<file path="src/rtl/pencere_denetleyici.sv">
// Streaming 3x3 window scheduler: raster pixels in, one zero-padded window per pixel out, registered.
// The centre trails the newest input by IMG_W+1 pixels; input is stalled while a held window is unaccepted.
module pencere_denetleyici #(
    parameter int IMG_W = 320,
    parameter int IMG_H = 240,
    parameter int DW    = 8,
    parameter logic [DW-1:0] PAD = '0
) (
    input  logic          clk_i,
    input  logic          rst_i,
    input  logic          en_i,
    input  logic          basla_i,
    input  logic [DW-1:0] veri_i,
    input  logic          veri_gecerli_i,
    output logic          veri_hazir_o,
    output logic [DW-1:0] g0_o,
    output logic [DW-1:0] g1_o,
    output logic [DW-1:0] g2_o,
    output logic [DW-1:0] g3_o,
    output logic [DW-1:0] g4_o,
    output logic [DW-1:0] g5_o,
    output logic [DW-1:0] g6_o,
    output logic [DW-1:0] g7_o,
    output logic [DW-1:0] g8_o,
    output logic [DW-1:0] merkez_o,
    output logic          pencere_gecerli_o,
    input  logic          pencere_hazir_i,
    output logic          son_pencere_o,
    output logic          mesgul_o,
    output logic          bitti_o
);

    localparam int NPIX = IMG_W * IMG_H;
    localparam int SHN  = 2 * IMG_W + 2;
    localparam int SW   = $clog2(SHN + 1);
    localparam int CW   = $clog2(NPIX + 1);
    localparam int RW   = $clog2(IMG_H + 1);
    localparam int KW   = $clog2(IMG_W + 1);

    localparam logic [2:0] ST_BOSTA  = 3'd0;
    localparam logic [2:0] ST_DOLDUR = 3'd1;
    localparam logic [2:0] ST_AKIS   = 3'd2;
    localparam logic [2:0] ST_BOSALT = 3'd3;
    localparam logic [2:0] ST_BITTI  = 3'd4;

    logic [2:0]               state_q, state_d;
    logic [CW-1:0]            in_cnt_q, in_cnt_d;
    logic [RW-1:0]            row_q, row_d;
    logic [KW-1:0]            col_q, col_d;
    logic                     vld_q, vld_d;
    logic                     son_q, son_d;
    logic [8:0][DW-1:0]       win_q, win_d;
    logic [SHN-1:0][DW-1:0]   sh_q, sh_d;

    logic                     hazir, kabul, cikis, uret_bosalt, uret, kaydir;
    logic [DW-1:0]            yeni;
    logic [SHN:0][DW-1:0]     src;
    logic [8:0][DW-1:0]       tap;
    logic                     tap_ok;
    logic                     satir_ust, satir_alt, sutun_sol, sutun_sag, son_konum;

    // Tap t sits at (t/3-1, t%3-1) around the centre; src[0] is the newest pixel.
    function automatic int tap_idx(input int t);
        return IMG_W + 1 - ((t / 3) - 1) * IMG_W - ((t % 3) - 1);
    endfunction

    assign hazir       = en_i && ((state_q == ST_DOLDUR) ||
                         ((state_q == ST_AKIS) && (!vld_q || pencere_hazir_i)));
    assign kabul       = hazir && veri_gecerli_i;
    assign cikis       = en_i && vld_q && pencere_hazir_i;
    assign uret_bosalt = en_i && (state_q == ST_BOSALT) && (!vld_q || pencere_hazir_i)
                         && !(vld_q && son_q);
    assign uret        = (kabul && (state_q == ST_AKIS)) || uret_bosalt;
    assign kaydir      = kabul || uret_bosalt;
    assign yeni        = (state_q == ST_BOSALT) ? PAD : veri_i;
    assign src         = {sh_q, yeni};

    // Edge masks come from the centre counters, so stale or wrapped buffer data never shows.
    assign satir_ust = (row_q != '0);
    assign satir_alt = (row_q != RW'(IMG_H - 1));
    assign sutun_sol = (col_q != '0);
    assign sutun_sag = (col_q != KW'(IMG_W - 1));
    assign son_konum = !satir_alt && !sutun_sag;

    always_comb begin
        tap    = '0;
        tap_ok = 1'b0;
        for (int t = 0; t < 9; t++) begin
            tap_ok = 1'b1;
            if (t < 3)       tap_ok = tap_ok && satir_ust;
            if (t >= 6)      tap_ok = tap_ok && satir_alt;
            if (t % 3 == 0)  tap_ok = tap_ok && sutun_sol;
            if (t % 3 == 2)  tap_ok = tap_ok && sutun_sag;
            tap[t] = tap_ok ? src[SW'(tap_idx(t))] : PAD;
        end
    end

    always_comb begin
        state_d  = state_q;
        in_cnt_d = in_cnt_q;
        row_d    = row_q;
        col_d    = col_q;
        vld_d    = vld_q;
        son_d    = son_q;
        win_d    = win_q;
        sh_d     = sh_q;

        if (kaydir) begin
            sh_d = src[SHN-1:0];
        end

        if (cikis) begin
            vld_d = 1'b0;
            son_d = 1'b0;
        end

        if (uret) begin
            vld_d = 1'b1;
            win_d = tap;
            son_d = son_konum;
            if (!sutun_sag) begin
                col_d = '0;
                row_d = row_q + 1'b1;
            end else begin
                col_d = col_q + 1'b1;
            end
        end

        case (state_q)
            ST_BOSTA: begin
                if (en_i && basla_i) begin
                    state_d  = ST_DOLDUR;
                    in_cnt_d = '0;
                    row_d    = '0;
                    col_d    = '0;
                    vld_d    = 1'b0;
                    son_d    = 1'b0;
                end
            end
            ST_DOLDUR: begin
                if (kabul) begin
                    in_cnt_d = in_cnt_q + 1'b1;
                    if (in_cnt_q == CW'(IMG_W)) state_d = ST_AKIS;
                end
            end
            ST_AKIS: begin
                if (kabul) begin
                    in_cnt_d = in_cnt_q + 1'b1;
                    if (in_cnt_q == CW'(NPIX - 1)) state_d = ST_BOSALT;
                end
            end
            ST_BOSALT: begin
                if (cikis && son_q) state_d = ST_BITTI;
            end
            ST_BITTI: begin
                if (en_i) state_d = ST_BOSTA;
            end
            default: state_d = ST_BOSTA;
        endcase
    end

    always_ff @(posedge clk_i or posedge rst_i) begin
        if (rst_i) begin
            state_q  <= ST_BOSTA;
            in_cnt_q <= '0;
            row_q    <= '0;
            col_q    <= '0;
            vld_q    <= 1'b0;
            son_q    <= 1'b0;
            win_q    <= '0;
        end else begin
            state_q  <= state_d;
            in_cnt_q <= in_cnt_d;
            row_q    <= row_d;
            col_q    <= col_d;
            vld_q    <= vld_d;
            son_q    <= son_d;
            win_q    <= win_d;
        end
    end

    // Row buffer holds data only; padding makes a reset of it unnecessary.
    always_ff @(posedge clk_i) begin
        sh_q <= sh_d;
    end

    assign veri_hazir_o      = hazir;
    assign g0_o              = win_q[0];
    assign g1_o              = win_q[1];
    assign g2_o              = win_q[2];
    assign g3_o              = win_q[3];
    assign g4_o              = win_q[4];
    assign g5_o              = win_q[5];
    assign g6_o              = win_q[6];
    assign g7_o              = win_q[7];
    assign g8_o              = win_q[8];
    assign merkez_o          = win_q[4];
    assign pencere_gecerli_o = vld_q;
    assign son_pencere_o     = son_q;
    assign mesgul_o          = (state_q == ST_DOLDUR) || (state_q == ST_AKIS) || (state_q == ST_BOSALT);
    assign bitti_o           = (state_q == ST_BITTI);

endmodule

</file>
<file path="config.mk">
export PLATFORM = asap7
export DESIGN_NAME = pencere_denetleyici
export DESIGN_NICKNAME = d
export VERILOG_FILES = /design/src/rtl/pencere_denetleyici.sv
export SDC_FILE = /design/constraint.sdc
export NUM_CORES = 2
export LEC_CHECK = 0
export BUFFER_PORTS_ARGS = -buffer_cell BUFx2_ASAP7_75t_R
export CELL_PAD_IN_SITES_DETAIL_PLACEMENT = 1
export CELL_PAD_IN_SITES_GLOBAL_PLACEMENT = 1
export CORE_ASPECT_RATIO = 0.6
export CORE_MARGIN = 1
export CORE_UTILIZATION = 35
export CORNER = WC
export DETAILED_ROUTE_END_ITERATION = 16
export GPL_TIMING_DRIVEN = 0
export PLACE_DENSITY_LB_ADDON = 0.1
export SYNTH_ARGS = -nofsm -noshare
export SYNTH_HDL_FRONTEND = slang
export SYNTH_SLANG_ARGS = --single-unit
</file>
<file path="constraint.sdc">
# times in ps, capacitances in fF
create_clock -name clk_i -period 1279 [get_ports clk_i]
set_input_delay 63.95 -clock clk_i [delete_from_list [all_inputs] [get_ports clk_i]]
set_output_delay 63.95 -clock clk_i [all_outputs]
set_load 5 [all_outputs]
</file>
==> impl_metrics.ini <==
[outcome]
status = completed

[pwr]
p_int_mw = 3.31
swShare_pct = 28.2
power_density_nw_per_um2 = 3080
finalPower_mw = 4.64
clkPwrFrac_pct = 37.1
combPwrFrac_pct = 18.6
power.leakage_nw = 21000
p_seq_share_pct = 44.3
ir_drop_mv = 1.86
p_sw_mw = 1.31

[hold_path]
hp-class = primary input to register

[placed_design]
io_buffers = 72
dp_hpwl_um = 15700
gp_congestion = 0.532
dpl.cell_count = 9585
post_dp_cell_area_um2 = 1420

[cts]
cts.sinks = 2663
h-tree-depth = 4
insertion_delay_ps = 171
clkTransAtPathRegs_ps = 23
clock-root-buffer = BUFx16f
cts_buffers = 149
cts_tree = done
cts_resized = 0
cts_max_path_buffers = 4

[finish]
final.fill_count = 20200
antenna_cells = 0
final_util_pct = 38.1
multi_input_area_um2 = 551
nNetsFinal = 9176
regMostFlops = sh_q
stdcell_area_um2 = 1510
largest_reg_flops = 2576
top_regs = sh_q (2576), in_cnt_q (17), col_q (9)
drive_gt1_share_pct = 39.5
fin_cells = 9898
area.sequential_um2 = 784
syn_to_final_growth_pct = 8.12

[yosys]
synthSimpleGateAreaFrac_pct = 17.0
ys_seq_elements = 2663
syn_area_um2 = 1390
yosysSeqAreaShare_pct = 56.3
synth_comb_area_leader = compound AO/OA/AOI/OAI gates
synthAdderAreaFrac_pct = 0
yosysWarnings = 1
yosysTopAreaCell = DFFHQNx1
ys_types = 31
synth_compound_area_share_pct = 22.3
synth_xor_area_share_pct = 0.173
synthCells = 8767
synth_area_leaders = DFFHQNx1 (54%), AOI21x1 (21%), AND2x2 (16%), DFFASRHQNx1 (2.4%), BUFx2 (2.3%)
syn_area_per_cell_um2 = 0.159
synth_top_area_share_pct = 53.9

[flow_run]
maxCapViolations = 0

[routing]
drc = 0
antenna_left = 0
drt-wirelength-per-cell_um = 2.20
m4_length_um = 704
wl_um = 21700
viasPerCell = 7.03
vias = 69600
drt_iter0_drc = 1206
m3WireLength_um = 8960
drtPass1Iterations = 3
drt-m2-wl_um = 11600

[die]
dieHeight_um = 50.9
rows = 180
core_um2 = 3950
start_util_pct = 35.2
io_pins = 99
die_x_um = 83.4
fp.dieArea_um2 = 4240

[sta]
skew_ps = 18.2
setup_tns_ps = 0
finalCritPeriodShare_pct = 50.5
fin_crit_ps = 646
fmax_ghz = 1.55
rsz0062_at_grt = no
worstMarginPinSlew_ps = 194
final_hold_viol_count = 0
finalSetupViolCount = 0
slew_violations = 0
max-slew-margin-rel_pct = 39.3

[global_routing]
grt_pass1_wl_um = 35900
grt_max_degree = 34
grt.overflow.total = 0
grt_usage_pct = 6.21
grt_pass1_vias = 70400

[setup_path]
cp_max_fo = 10
critPathArrivalTime_ps = 796
crit_slowest_cell = DFFASRHQNx1
path_cells = BUFx4f, INVx2, OA211x2, OR2x2, AOI21x1, BUFx6f, BUFx6f, BUFx2, AO32x1, BUFx2, BUFx2, BUFx2
cp-start-kind = register
crit_type = register to register
crit_required_ps = 1430
cp-end-kind = register
cpMostUsedCell = BUFx2
slowest_delay_ps = 85
[kinds of logic after synthesis]
family / Yosys count
AO/OA/AOI/OAI: 2669
XOR/XNOR: 15
buffers and inverters: 713
flip-flops: 2663
other: 2
AND/OR/NAND/NOR: 2705
[synthesized netlist by cell type]
library cell  instances
NAND2x1              25
OR5x1                 5
OA21x2               20
BUFx4f               81
OAI22x1              16
AO32x1               16
OAI21x1              33
AO21x1               14
DFFHQNx1           2576
INVx2                 1
BUFx6f               22
AOI21x1            2565
OA211x2               3
AND3x1               22
NAND3x1               1
XNOR2x2               4
TIEHIx1               1
AND2x2             2586
AOI211x1              2
OR2x2                 6
AND4x1                9
OR4x1                10
XOR2x2               11
NOR2x1                8
TIELOx1               1
DFFASRHQNx1          87
BUFx3                90
INVx1                72
BUFx2               439
BUFx12f               8
OR3x1                33
[final timing paths]
kind | endpoint | slack [ps] | startpoint | depth (start not counted)
max | sh_q[7]$_DFFE_PP_ | 633 | state_q[1]$_DFFE_PP0P_ | 12
min | sh_q[6]$_DFFE_PP_ | 43 | veri_gecerli_i | 5
max reg2reg | sh_q[7]$_DFFE_PP_ | 633 | state_q[1]$_DFFE_PP0P_ | 12
min reg2reg | sh_q[423]$_DFFE_PP_ | 63 | sh_q[415]$_DFFE_PP_ | 1
max in group asynchronous | g4_o[6]$_DFFE_PP0P_ | 1017 | rst_i | 9
min in group asynchronous | col_q[2]$_DFF_PP0_ | 64 | rst_i | 8
[through the flow]
step / setup WS, ps / hold WS [ps]
final: 633 / 42.7
after global routing: 589 / 22.3
after CTS: 600 / 1.07
after detailed placement: 655 / 76.1
after floorplan: 748 / 73.9
after global placement: 570 / 75.1
[layout make-up]
cell class | instances | area share (%)
Sequential cell | 2663 | 52.1
Multi-Input combinational cell | 5389 | 36.6
Clock buffer | 230 | 5.07
Buffer | 640 | 3.63
Tap cell | 633 | 1.23
Timing Repair Buffer | 135 | 0.696
Tie cell | 111 | 0.322
Inverter | 73 | 0.216
Clock inverter | 24 | 0.200
[worst max-delay path, delay by kind of cell (launching register included)]
| kind | cells | cell delay, ps |
|---|---|---|
| buffers and inverters | 8 | 303 |
| AOI/OAI and AO/OA | 3 | 172 |
| DFF | 1 | 85 |
| and+or+nand+nor | 1 | 45 |
[layout by cell type, fill, tap and decap left out, types with 8 or more instances in the layout]
cell type,instances
DFFHQNx1,2576
BUFx16f,19
AOI21x1,2565
TIEHIx1,87
NAND2x1,25
NOR2x1,8
TIELOx1,24
BUFx2,597
AND4x1,9
AO21x1,14
INVx3,13
BUFx4f,101
XOR2x2,11
OAI22x1,16
AND2x2,2586
OAI21x1,33
BUFx12f,8
AND3x1,22
BUFx6f,24
DFFASRHQNx1,87
BUFx3,91
OR4x1,10
OA21x2,20
BUFx10,20
OR3x1,33
INVx1,71
BUFx24,142
AO32x1,16
[repair_timing]
item / 4_1_cts / 5_1_grt
hold endpoints to repair: 126 / 0
hold buffers: 59 / 0
setup buffers: 0 / 0
[metal layers]
metal | vias up | share of wire, % | track usage, %
M7 | - | 0 | 0
M1 | 29200 | - | -
M3 | 855 | 41 | 10.7
M2 | 39200 | 54 | 17.9
M6 | 0 | 0 | 0
M4 | 310 | 3.2 | 1.13
M5 | 0 | 2.0 | 0.945
[power by group through the flow]
| stage | sequential, mW | clock (mW) | combinational [mW] |
|---|---|---|---|
| floorplan | 2.11 | 0 | 0.706 |
| global placement | 2.12 | 0 | 0.867 |
| detailed placement | 2.12 | 0 | 0.877 |
| CTS | 2.06 | 1.76 | 0.886 |
| global route | 2.06 | 1.82 | 0.929 |
| finish | 2.06 | 1.72 | 0.863 |
Power figures use the tool's default switching activity.
